### src/rtl/kyo_sprite_fetch.sv
// Sprite fetch: turns VGA draw coordinates into a sprite ROM address and a hit flag.
// The sprite can be mirrored horizontally and can cycle through animation frames.
// Stage 0 is the hit test and address computation. Stage 1 registers rom_address and sprite_on.
// Stage 2 delays the hit flag so that it lines up with the palette pixel register.
module kyo_sprite_fetch #(
   parameter int SPR_W      = 80,
   parameter int SPR_H      = 120,
   parameter int FRAMES     = 3,
   parameter int FRAME_HOLD = 8,
   parameter int ADDR_W     = 15
)(
   input  logic              vga_clk,
   input  logic              reset_n,
   input  logic [9:0]        draw_x,
   input  logic [9:0]        draw_y,
   input  logic              vde,
   input  logic              frame_start,
   input  logic [9:0]        pos_x,
   input  logic [9:0]        pos_y,
   input  logic              facing_left,
   input  logic              anim_en,
   output logic [ADDR_W-1:0] rom_address,
   output logic              sprite_on,
   output logic              sprite_on_px,
   output logic [1:0]        frame_idx
);

   localparam int HC_W     = (FRAME_HOLD > 1) ? $clog2(FRAME_HOLD) : 1;
   localparam int FRAME_SZ = SPR_W * SPR_H;

   typedef enum logic {HOLD, ADVANCE} anim_state_t;
   // With a hold of one, every enabled frame_start advances.
   localparam anim_state_t ST_INIT = (FRAME_HOLD == 1) ? ADVANCE : HOLD;

   // Position and facing are shadowed once per frame, so the sprite never tears mid-frame.
   // anim_en is consumed directly on the frame_start cycle, so it needs no shadow.
   logic [9:0]      sx, sy;
   logic            sface;
   logic [HC_W-1:0] hold_cnt;
   anim_state_t     state;

   logic [10:0]       rel_x, rel_y, col;
   logic              hit;
   logic [ADDR_W-1:0] addr;
   logic [2:1]        vld_pipe;

   // Shadow load and animation sequencing. Both act only on frame_start cycles.
   // ADVANCE means that the next enabled frame_start moves on to the next frame.
   always_ff @(posedge vga_clk) begin
      if (!reset_n) begin
         sx        <= '0;
         sy        <= '0;
         sface     <= 1'b0;
         hold_cnt  <= '0;
         frame_idx <= '0;
         state     <= ST_INIT;
      end else if (frame_start) begin
         sx    <= pos_x;
         sy    <= pos_y;
         sface <= facing_left;
         if (!anim_en) begin
            hold_cnt  <= '0;
            frame_idx <= '0;
            state     <= ST_INIT;
         end else if (state == ADVANCE) begin
            hold_cnt  <= '0;
            frame_idx <= (frame_idx == 2'(FRAMES-1)) ? 2'd0 : frame_idx + 2'd1;
            state     <= ST_INIT;
         end else begin
            hold_cnt <= hold_cnt + 1'b1;
            state    <= (hold_cnt == HC_W'(FRAME_HOLD-2)) ? ADVANCE : HOLD;
         end
      end
   end

   // Hit test on the registered shadows. A negative offset sets bit 10, which blocks any wrap.
   // The address arithmetic is done modulo 2**ADDR_W, which is the same as a full-width truncation.
   always_comb begin
      rel_x = {1'b0, draw_x} - {1'b0, sx};
      rel_y = {1'b0, draw_y} - {1'b0, sy};
      hit   = vde & ~rel_x[10] & (rel_x < 11'(SPR_W)) & ~rel_y[10] & (rel_y < 11'(SPR_H));
      col   = sface ? (11'(SPR_W-1) - rel_x) : rel_x;
      addr  = ADDR_W'(frame_idx) * ADDR_W'(FRAME_SZ)
            + ADDR_W'(rel_y) * ADDR_W'(SPR_W)
            + ADDR_W'(col);
   end

   // Stage 1 holds the address and the hit flag. Stage 2 holds the hit flag for the palette pixel.
   // Non-hit pixels fetch address 0, which maps to the transparent palette index.
   always_ff @(posedge vga_clk) begin
      if (!reset_n) begin
         rom_address <= '0;
         vld_pipe    <= '0;
      end else begin
         rom_address <= hit ? addr : '0;
         vld_pipe    <= {vld_pipe[1], hit};
      end
   end

   assign sprite_on    = vld_pipe[1];
   assign sprite_on_px = vld_pipe[2];

endmodule

### config.mk
export PLATFORM = ihp-sg13g2
export DESIGN_NAME = kyo_sprite_fetch
export DESIGN_NICKNAME = d
export VERILOG_FILES = /design/src/rtl/kyo_sprite_fetch.sv
export SDC_FILE = /design/constraint.sdc
export NUM_CORES = 1
export LEC_CHECK = 0
export CAP_MARGIN = 15
export CORE_ASPECT_RATIO = 1.25
export CORE_UTILIZATION = 40
export CTS_BUF_LIST = sg13g2_buf_16
export DETAILED_ROUTE_END_ITERATION = 12
export DONT_BUFFER_PORTS = 1
export PLACE_DENSITY = 0.62
export SETUP_SLACK_MARGIN = 0.05
export SKIP_CTS_REPAIR_TIMING = 1
export SYNTH_ARGS = -nofsm -noshare
export SYNTH_HDL_FRONTEND = slang
export SYNTH_SLANG_ARGS = --single-unit
export TNS_END_PERCENT = 1
### constraint.sdc
create_clock -name vga_clk -period 3.4 [get_ports vga_clk]
set_clock_uncertainty 0.2 [all_clocks]
set_input_delay 0.68 -clock vga_clk [delete_from_list [all_inputs] [get_ports vga_clk]]
set_output_delay 0.68 -clock vga_clk [all_outputs]
set_load 0.005 [all_outputs]
# Yosys cells after proc, flatten, opt, wreduce, memory -nomap -nowiden
# Index checks and enable logic that the tools add are counted.
[totals]
reg_bits = 44
output_inout_bits = 19
[op_classes]
addsub = 7
n_mul = 2
magnitude_cmp = 2
eq_ne = 3
muxes = 9
n_bitwise = 6
n_reduce_logical = 2
[op_table]
columns = ["cell", "count"]
rows = [
  ["11-bit by 7-bit < comparator with 1-bit output (second input constant)", 2],
  ["10-bit by 10-bit subtractor with 11-bit output", 2],
  ["15-bit by 11-bit adder with 15-bit output", 1],
  ["15-bit adder", 1],
  ["11-bit by 3-bit multiplier with 11-bit output (second input constant)", 1],
  ["11-bit two-way mux", 1],
  ["7-bit by 11-bit subtractor with 11-bit output (first input constant)", 1],
  ["2-bit by 7-bit multiplier with 8-bit output (second input constant)", 1],
  ["2-bit two-way mux", 3],
  ["3-bit two-way mux", 2],
  ["1-bit AND", 4],
  ["2-bit AND reduction", 2],
  ["3-bit by 1-bit adder with 3-bit output (second input constant)", 1],
  ["3-bit equality test (second input constant)", 1],
  ["1-bit two-way mux", 3],
  ["2-bit by 1-bit adder with 2-bit output (second input constant)", 1],
  ["2-bit equality test (second input constant)", 1],
  ["2-bit by 1-bit != test with 1-bit output (second input constant)", 1],
  ["1-bit NOT", 2],
]

# Depth between registers and ports, before layout
# Gate-level depths: netlist of run 1.
[logic_depth]
ltp_word = 7
mapped_depth = 23

# Worst setup path before layout of run 1
# OpenSTA, ideal clock, no wires.
[synth_timing]
path_kind = "input-to-reg"
startpoint = "input draw_x[0]"
endpoint = "register rom_address[13]"
setup_ns = 0.120
arrival_ns = 3.234
slack_ns = -0.155
path_stages = 22
n_path_buf = 5
cell_sequence = "nor2b_2 -> a221oi_1 -> buf_4 -> o21ai_1 -> buf_4 -> or3_1 -> nand3_1 -> mux2_1 -> a21oi_2 -> a221oi_1 -> buf_1 -> and4_1 -> or4_1 -> buf_4 -> o21ai_1 -> a221oi_1 -> buf_4 -> a22oi_1 -> nor3_2 -> nand4_1 -> xnor2_1 -> nor2_2"
[synth_between]
elab_chain_len = 7
word_cells_on_any_way = 11
cone_classes = "3 x add/sub; 1 x order compare; 1 x mux; 5 x bitwise; 1 x reduce/logical"
[synth_lines]
columns = ["element", "line_no", "text"]
rows = [
  ["from (decl)", "14", "input logic [9:0] draw_x,"],
  ["10-bit by 10-bit subtractor with 11-bit output *", "79", "rel_x = {1'b0, draw_x} - {1'b0, sx};"],
  ["branches (longest 6 deep; another with 15-bit by 11-bit adder with 15-bit output)", "--", ""],
  ["to (signal assigned)", "95", "rom_address <= hit ? addr : '0;"],
  ["to (decl)", "22", "output logic [ADDR_W-1:0] rom_address,"],
]
# Every way passes the cells marked *.
# A chain may end at the register's enable or synchronous reset.

# Final worst setup path of run 1
[layout_timing]
startpoint = "input draw_x[1]"
endpoint = "register rom_address[14]"
# Same word-level chain as after synthesis.

==> results of run 1 <==
-- worst min path at each step --
stage	depth (start not counted)	to	slack (ns)
floorplan	1	vld_pipe[2]$_SDFF_PN0_	0.07
global placement	2	state$_SDFFE_PN0P_	0.09
detailed placement	2	state$_SDFFE_PN0P_	0.10
CTS	2	state$_SDFFE_PN0P_	0.11
global route	1	vld_pipe[2]$_SDFF_PN0_	0.12
finish	1	vld_pipe[2]$_SDFF_PN0_	0.10
-- registers in the layout (all words and copies together) (netlist names) --
| name | cells |
|---|---|
| frame_idx | 2 |
| hold_cnt | 3 |
| rom_address | 15 |
| sface | 1 |
| state | 1 |
| sx | 10 |
| sy | 10 |
| vld_pipe | 2 |
-- cell usage in the layout (no fill, tap or decap), types with 28 or more instances in the layout --
master and instances:
a21oi_1 47, buf_1 143, dfrbpq_1 44, nand2_1 67, nand2b_1 44, nor2_1 63
nor3_1 28, o21ai_1 48, tiehi 44, xnor2_1 53
-- area by class of cell --
type | count | area, um2 | area share
Multi-Input combinational cell | 546 | 5550 | 0.567
Sequential cell | 44 | 2160 | 0.220
Timing Repair Buffer | 160 | 1220 | 0.125
Clock buffer | 9 | 408 | 0.0417
Tie cell | 44 | 319 | 0.0326
Inverter | 21 | 114 | 0.0117
Clock inverter | 4 | 21.8 | 0.00222
-- metal layers --
metal / track usage / up-vias / part of all wire
Metal5: 0 / - / 0
Metal4: 0.000552 / 0 / 0.040
Metal3: 0.106 / 135 / 0.40
Metal2: 0.195 / 2120 / 0.56
Metal1: - / 2583 / -
-- power by group through the flow --
| stage | Sequential (uW) | Clock, uW | Combinational [uW] |
|---|---|---|---|
| global route | 732 | 595 | 775 |
| floorplan | 729 | 0 | 507 |
| CTS | 730 | 575 | 674 |
| global placement | 735 | 0 | 648 |
| detailed placement | 736 | 0 | 671 |
| finish | 730 | 560 | 698 |
-- worst max-delay path: cells and delay by family --
| kind | cells | cell delay (ns) |
|---|---|---|
| AOI/OAI and AO/OA | 9 | 1.30 |
| and+or+nand+nor | 8 | 0.99 |
| buffers and inverters | 4 | 0.43 |
-- cells by family (layout without fill, tap and decap cells) --
family,Yosys count,count (layout),synth area share
multiplexers,6,6,0.0131
XOR/XNOR,68,68,0.119
buffers and inverters,68,194,0.0734
AO/OA/AOI/OAI,150,150,0.189
other,1,44,0.000872
flip-flops,44,44,0.259
AND/OR/NAND/NOR,322,322,0.346
-- stage by stage --
| stage | power (uW) | setup WS [ns] | area (um2) | TNS (ns) |
|---|---|---|---|---|
| global placement | 1380 | -0.169 | 9290 | -0.456 |
| finish | 1990 | -0.168 | 9790 | -0.432 |
| detailed placement | 1410 | -0.257 | 9290 | -0.781 |
| floorplan | 1240 | -0.0987 | 8640 | -0.268 |
| CTS | 1980 | -0.0842 | 9720 | -0.232 |
| global route | 2100 | -0.338 | 9790 | -1.01 |
==> run summary, run 1 <==
most used cell, CP = a221oi_1
CTS sink count = 44
Area Growth Syn to Fin = 17.6%
Final Critical Period = 3.57 ns
Cells after Synth = 659
DP HPWL = 14,100 um
final RePlAce weighted congestion = 0.482
clock latency at the later pin of the worst-skew pair = 0.16 ns
pwr dens = 203 nW/um2
vias in the first global route = 4,670
Final ANT Viol Nets = 0
Distinct cells, synth = 38
first-pass GRT wire length = 27,800 um
maximum clock rate = 280 MHz
htree depth = 3
Synth warnings = 1
Sequential Power Share = 0.367
Reg2Reg Capture Point = rom_address[12]$_SDFF_PN0_
Worst EP arrival = 3.41 ns
synth cell count leaders = 67 x nand2_1, 63 x nor2_1, 53 x xnor2_1
Initial Util = 0.408
Die Width = 164 um
status = complete, but fails checks
final std cells w/o fill = 828
Final Max Slew Viols = 0
Util after Layout = 0.480
FF+latch count, synth = 44
layout cell share with drive strength beyond 1 = 0.0471
Inst Count DP = 807
critical path startpoint = draw_x[1]
Metal4 WL = 693 um
Max stage delay on crit path = 0.26 ns
Static Leak = 0.703 uW
largest net degree at the start of global routing = 52
Worst slew margin = 0.884
Hold Startpoint = vld_pipe[1]$_SDFF_PN0_
Worst Reg-to-Reg Cells = 24
worst hold slack = 0.101 ns
core area = 20,400 um2
max-fanout violation count = 0
cts bufs inserted = 9
final-report setup violation count = 3
failing checks = setup timing
Synth top area share = 0.259
RSZ-0062 raised after global routing = yes
CTS tree = done
Post-synth top flop = dfrbpq_1
area leader, netlist = dfrbpq_1
Cell Area, Synth = 8330 um2
switching part of the total power = 0.279
Crit Path Class = input pin to flip-flop
detailed-route via count = 4,838
# rows = 42
clock tree buffer depth = 2
drt first pass iters = 4
Clk pwr share = 0.282
HP Class = flip-flop to flip-flop
WL Metal2 = 9700 um
crit path launch type = input pin
Overflow after GRT = 0
CTS clk-pin slew, worst paths = 0.02 ns
Nets = 872
Filler cells = 1,273
most frequent cell after synthesis = nand2_1
Int Pwr = 1430 uW
Tot GR Track Use = 0.0734
die height = 196 um
IO Port Bufs = 0
Syn Area/Cell = 12.6 um2
number of DRC markers in iteration 0 = 300
Worst Path Required = 3.24 ns
Die ar. = 32,200 um2
slew at the pin closest to its max-slew limit = 0.291 ns
CTS root buffer = buf_16
CP endpoint kind = flip-flop
Crit-path slowest cell = or4_1
ANT cells = 0
Sw Pwr = 555 uW
max cap viols = 0
dominant cells by area after synthesis = dfrbpq_1 26%, xnor2_1 9.2%, nand2_1 5.8%
reg-to-reg slack, setup = 0.08 ns
Comb pwr share = 0.351
Final WS setup = -0.168 ns
crit-path cells = nand2b_1 > a221oi_1 > o21ai_1 > buf_4 > buf_8 > a21o_1 > and3_1 > a221oi_1 > buf_2 > nand3b_1 > nand4_1 > and4_1 > or4_1 > o21ai_1 > a221oi_1 > buf_1 > a221oi_1 > a21o_1 > nand3_1 > or3_1 > a21oi_2
Seq/Total Area, Yosys = 0.259
total wire length = 17,200 um
n_taps = 0
reg2reg start = sx[0]$_SDFFE_PN0P_
end of the critical path = rom_address[14]$_SDFF_PN0_
endpoints failing hold = 0
initial antenna violation count = 0
maximum VDD drop = 3960 uV
drt via density = 5.84
DRC errors left = 0
period utilisation layout = 1.05
CP max FO = 7
Routed WL per cell = 20.8 um
Metal3 routed WL = 6840 um
I/O pins = 65
Note: power is estimated with default switching activity, not from simulation.
==> inputs of run 2 (changes only) <==
CORE_ASPECT_RATIO = unset   (was 1.25)
==> run 2 against run 1 <==
- the flow still finishes with violations (setup timing)
- first-iteration DRC count is 6.7% higher
- register-to-register slack got worse by 0.02 ns
- critical endpoint is now rom_address[12]$_SDFF_PN0_
- core utilization increased by 0.74 points
- highest routed layer unchanged
- design area increased by 0.13%
- sequential share of layout area about the same
==> run summary, run 2 (synthesis results as in run 1) <==
status = complete, but fails checks
failing checks = setup timing
WP buf/inv = 6 (+2)
IO Port Bufs = 0 (unchanged)
Final WS setup = -0.194 ns (-0.0255 ns)
most frequent cells in the layout = 145 x buf_1, 67 x nand2_1, 63 x nor2_1
max cap viols = 0 (unchanged)
cts bufs inserted = 9 (unchanged)
Crit Path Class = input pin to flip-flop
Tot GR Track Use = 0.0730 (-0.000365)
ANT cells = 0 (unchanged)
most used cell, CP = o21ai_1
die height = 179 um (-8.7%)
CP endpoint kind = flip-flop
vias in the first global route = 4,733 (+1.3%)
Area Growth Syn to Fin = 17.8%
Routed WL per cell = 21.0 um (+0.68%)
first-pass GRT wire length = 27,600 um (-0.73%)
total wire length = 17,300 um (+0.68%)
Max stage delay on crit path = 0.27 ns (about the same)
number of DRC markers in iteration 0 = 320 (+6.7%)
Final Critical Period = 3.59 ns (+0.0255 ns)
Top Registers = rom_address x15, sx x10, sy x10
DP HPWL = 14,100 um (-0.40%)
Crit-path slowest cell = or4_1
crit-path cells = nand2b_1 > a221oi_1 > o21ai_1 > buf_4 > buf_8 > a21oi_2 > o21ai_1 > buf_1 > and3_1 > o21ai_1 > nand4_1 > and4_1 > or4_1 > buf_1 > nor2_1 > a221oi_1 > buf_2 > buf_2 > o21ai_1 > a21o_1 > a21oi_1 > xor2_1 > nor2_1
number of flip-flops in the largest register = 15 (unchanged)
Die ar. = 32,100 um2 (-0.20%)
maximum clock rate = 278 MHz (-0.71%)
clock latency at the later pin of the worst-skew pair = 0.17 ns (about the same)
Overflow after GRT = 0 (unchanged)
final setup TNS = -0.508 ns (-0.0759 ns)
clock tree buffer depth = 2 (unchanged)
largest net degree at the start of global routing = 52 (unchanged)
Setup WS pre-CTS = -0.363 ns (-0.106 ns)
Final ANT Viol Nets = 0 (unchanged)
maximum VDD drop = 4250 uV (+7.3%)
period utilisation layout = 1.06 (+0.00751)
final-report setup violation count = 3 (unchanged)
DRC errors left = 0 (unchanged)
CTS clk-pin slew, worst paths = 0.02 ns (about the same)
Initial Util = 0.413 (+0.00573)
Total Power = 2000 uW (+0.46%)
max-fanout violation count = 0 (unchanged)
# rows = 37 (-12%)
Worst Path Required = 3.25 ns (about the same)
final RePlAce weighted congestion = 0.482 (unchanged)
commonest non-fill, non-tap cell in the layout = buf_1
n_taps = 0 (unchanged)
Die Width = 179 um (+9.3%)
Worst slew margin = 0.858 (-0.0260)
Worst EP arrival = 3.44 ns (+0.03 ns)
Final Max Slew Viols = 0 (unchanged)
Static Leak = 0.681 uW (-3.1%)
htree depth = 3 (unchanged)
initial antenna violation count = 0 (unchanged)
HP Class = flip-flop to flip-flop
drt first pass iters = 4 (unchanged)
pwr dens = 204 nW/um2 (+0.33%)
most flop-heavy register = rom_address
slew at the pin closest to its max-slew limit = 0.356 ns (+0.0651 ns)
CTS root buffer = buf_16
core area = 20,100 um2 (-1.4%)
CP top delay family = compound AO/OA/AOI/OAI gates
layout cell share with drive strength beyond 1 = 0.0495 (+0.00242)
I/O pins = 65 (unchanged)
crit path launch type = input pin
detailed-route via count = 4,890 (+1.1%)
drt via density = 5.91 (+1.1%)
RSZ-0062 raised after global routing = yes
endpoints failing hold = 0 (unchanged)
Nets = 872 (unchanged)
CP max FO = 8 (+1)
CTS tree = done
CTS sink count = 44 (unchanged)
## run 2: stage by stage
step / hold WS (ns) / util / instances / area (um2)
after floorplan: 0.0675 / - / 702 / 8640
after global placement: 0.0925 / 0.460 / 804 / 9260
after detailed placement: 0.0920 / 0.460 / 804 / 9260
after CTS: 0.100 / 0.481 / 817 / 9690
after global routing: 0.121 / 0.487 / 828 / 9810
final: 0.0931 / 0.487 / 828 / 9810
## run 2: worst paths after layout
path                               start                    endpoint  slack (ns)  cells past startpoint
setup / recovery               draw_x[1]  rom_address[12]$_SDFF_PN0_       -0.19                     23
setup reg to reg      sx[1]$_SDFFE_PN0P_  rom_address[12]$_SDFF_PN0_        0.06                     23
hold / removal    vld_pipe[1]$_SDFF_PN0_      vld_pipe[2]$_SDFF_PN0_        0.09                      1
hold reg to reg   vld_pipe[1]$_SDFF_PN0_      vld_pipe[2]$_SDFF_PN0_        0.09                      1
## run 2: layer usage
| layer | GRT usage | vias up | wire [um] |
|---|---|---|---|
| Metal1 | - | 2581 | - |
| Metal2 | 0.187 | 2181 | 9220 |
| Metal3 | 0.113 | 128 | 7470 |
| Metal4 | 0 | 0 | 658 |
| Metal5 | 0 | - | 0 |
## run 2: cell type report
| type | instances | area (um2) |
|---|---|---|
| fill | 1259 | 10300 |
| multi-input combinational | 546 | 5570 |
| sequential | 44 | 2160 |
| timing repair buffer | 160 | 1210 |
| clock buffer | 9 | 408 |
| tie | 44 | 319 |
| inverter | 21 | 114 |
| clock inverter | 4 | 21.8 |
## run 2: report_power, final
group / total [uW] / internal [uW] / switching [uW]
clock: 565 / 388 / 177
sequential: 731 / 719 / 12.3
combinational: 701 / 329 / 373
## run 2: worst reg2reg max path, delay by kind of cell (launching register included)
| kind | cells | stage delay, ns |
|---|---|---|
| compound gates | 9 | 1.14 |
| xor+xnor | 1 | 0.11 |
| buf+inv | 6 | 0.64 |
| flops | 1 | 0.21 |
| simple gates | 7 | 0.91 |
==> inputs of run 3 (changes only) <==
--- a/constraint.sdc
+++ b/constraint.sdc
@@ -3,3 +3,3 @@
 set_input_delay 0.68 -clock vga_clk [delete_from_list [all_inputs] [get_ports vga_clk]]
 set_output_delay 0.68 -clock vga_clk [all_outputs]
-set_load 0.005 [all_outputs]
+set_load 0.01 [all_outputs]
==> run 3 against run 2 <==
- the run still ends with setup timing unresolved
- wire length is 0.52% lower
- hold slack better by 0.017 ns
- design area is 0.39% lower
- clock-buffer cell count stayed put
- sequential power hardly changed
==> run summary, run 3 (synthesis results as in run 1) <==
clock latency at the later pin of the worst-skew pair = 0.16 ns (about the same)
most frequent cells in the layout = 135 x buf_1, 67 x nand2_1, 63 x nor2_1
Final Max Slew Viols = 0 (unchanged)
pwr dens = 205 nW/um2 (+0.55%)
Tot GR Track Use = 0.0733 (+0.000278)
Total Power = 2000 uW (+0.16%)
htree depth = 3 (unchanged)
CP endpoint kind = flip-flop
IO Port Bufs = 0 (unchanged)
Setup WS pre-CTS = -0.279 ns (+0.0843 ns)
cts bufs inserted = 9 (unchanged)
Crit Path Class = input pin to flip-flop
total wire length = 17,300 um (-0.52%)
# rows = 37 (unchanged)
I/O pins = 65 (unchanged)
Routed WL per cell = 21.0 um (about the same)
status = complete, but fails checks
vias in the first global route = 4,698 (-0.74%)
first-pass GRT wire length = 27,700 um (+0.24%)
Final ANT Viol Nets = 0 (unchanged)
clock tree buffer depth = 2 (unchanged)
commonest non-fill, non-tap cell in the layout = buf_1
die height = 179 um (unchanged)
period utilisation layout = 1.05 (-0.0107)
Filler cells = 1,280 (+1.7%)
Final Critical Period = 3.56 ns (-0.0364 ns)
final setup TNS = -0.414 ns (+0.0940 ns)
max-fanout violation count = 0 (unchanged)
Static Leak = 0.680 uW (-0.17%)
number of DRC markers in iteration 0 = 312 (-2.5%)
layout cell share with drive strength beyond 1 = 0.0547 (+0.00516)
Nets = 867 (-0.57%)
Final WS setup = -0.158 ns (+0.0364 ns)
max cap viols = 0 (unchanged)
CTS tree = done
Area Growth Syn to Fin = 17.3%
core area = 20,100 um2 (unchanged)
final std cells w/o fill = 823 (-0.60%)
Die Width = 179 um (unchanged)
Worst EP arrival = 3.40 ns (-0.04 ns)
Worst slew margin = 0.858 (about the same)
DRC errors left = 0 (unchanged)
Initial Util = 0.413 (unchanged)
final RePlAce weighted congestion = 0.481 (-0.12%)
RSZ-0062 raised after global routing = yes
ANT cells = 0 (unchanged)
endpoints failing hold = 0 (unchanged)
Die ar. = 32,100 um2 (unchanged)
CTS clk-pin slew, worst paths = 0.03 ns (about the same)
drt first pass iters = 5 (+1)
Inst Count DP = 805 (+0.12%)
number of flip-flops in the largest register = 15 (unchanged)
initial antenna violation count = 0 (unchanged)
detailed-route via count = 4,802 (-1.8%)
Overflow after GRT = 0 (unchanged)
CTS sink count = 44 (unchanged)
n_taps = 0 (unchanged)
crit path launch type = input pin
CTS root buffer = buf_16
CP max FO = 8 (unchanged)
worst hold slack = 0.110 ns (+0.0165 ns)
drt via density = 5.83 (-1.2%)
largest net degree at the start of global routing = 52 (unchanged)
HP Class = flip-flop to flip-flop
failing checks = setup timing
final-report setup violation count = 3 (unchanged)
Worst Path Required = 3.24 ns (about the same)
maximum clock rate = 281 MHz (+1.0%)
maximum VDD drop = 8360 uV (+97%)
most flop-heavy register = rom_address
DP HPWL = 14,200 um (+0.96%)
slew at the pin closest to its max-slew limit = 0.356 ns (-0.000157 ns)
Top Registers = rom_address x15, sx x10, sy x10
## run 3: cell count changes in the layout (fill, tap and decap cells not counted), sizes merged
| cell | delta |
|---|---|
| buf | -5 |
## run 3: metal layers
layer	vias up	track usage	wire, um
Metal1	2575	-	-
Metal3	109	0.112	7380
Metal5	-	0	0
Metal4	0	0	551
Metal2	2118	0.189	9330
## run 3: cell type report
class | instances | area (um2) | area share
clock buffer | 9 | 408 | 0.0418
clock inverter | 4 | 21.8 | 0.00223
inverter | 21 | 114 | 0.0117
multi-input combinational | 546 | 5570 | 0.570
sequential | 44 | 2160 | 0.221
tie | 44 | 319 | 0.0327
timing repair buffer | 155 | 1180 | 0.121
## run 3: final timing paths
path         slack [ns]  depth (start not counted)                    endpoint               start
max               -0.16                         21  rom_address[14]$_SDFF_PN0_           draw_x[1]
min                0.11                          2          sy[4]$_SDFFE_PN0P_  sy[4]$_SDFFE_PN0P_
min reg2reg        0.11                          2          sy[4]$_SDFFE_PN0P_  sy[4]$_SDFFE_PN0P_
max reg2reg        0.08                         21  rom_address[14]$_SDFF_PN0_  sx[0]$_SDFFE_PN0P_
## run 3: power breakdown
part / switching, uW / total (uW) / internal, uW
clock network: 177 / 565 / 388
registers: 12.3 / 731 / 719
logic: 373 / 704 / 331
## run 3: critical path, cell delays in order
cell	delay [ns]
nand2b_1	0.06
a221oi_1	0.15
buf_2	0.13
o21ai_1	0.07
buf_2	0.13
a21o_1	0.13
a21o_1	0.12
a221oi_1	0.18
buf_2	0.14
nor3_1	0.06
o21ai_1	0.18
a21oi_1	0.17
nor3_1	0.14
a22oi_1	0.09
a221oi_1	0.24
buf_2	0.18
nand3_1	0.14
a22oi_1	0.13
nor3_2	0.06
or3_1	0.16
a21oi_2	0.06
## run 3: stage by stage
step           cell area [um2]   util
4_1_cts                   9710  0.482
5_1_grt                   9770  0.485
3_5_place_dp              9280  0.461
3_3_place_gp              9280  0.461
2_1_floorplan             8640      -
6_report                  9770  0.485
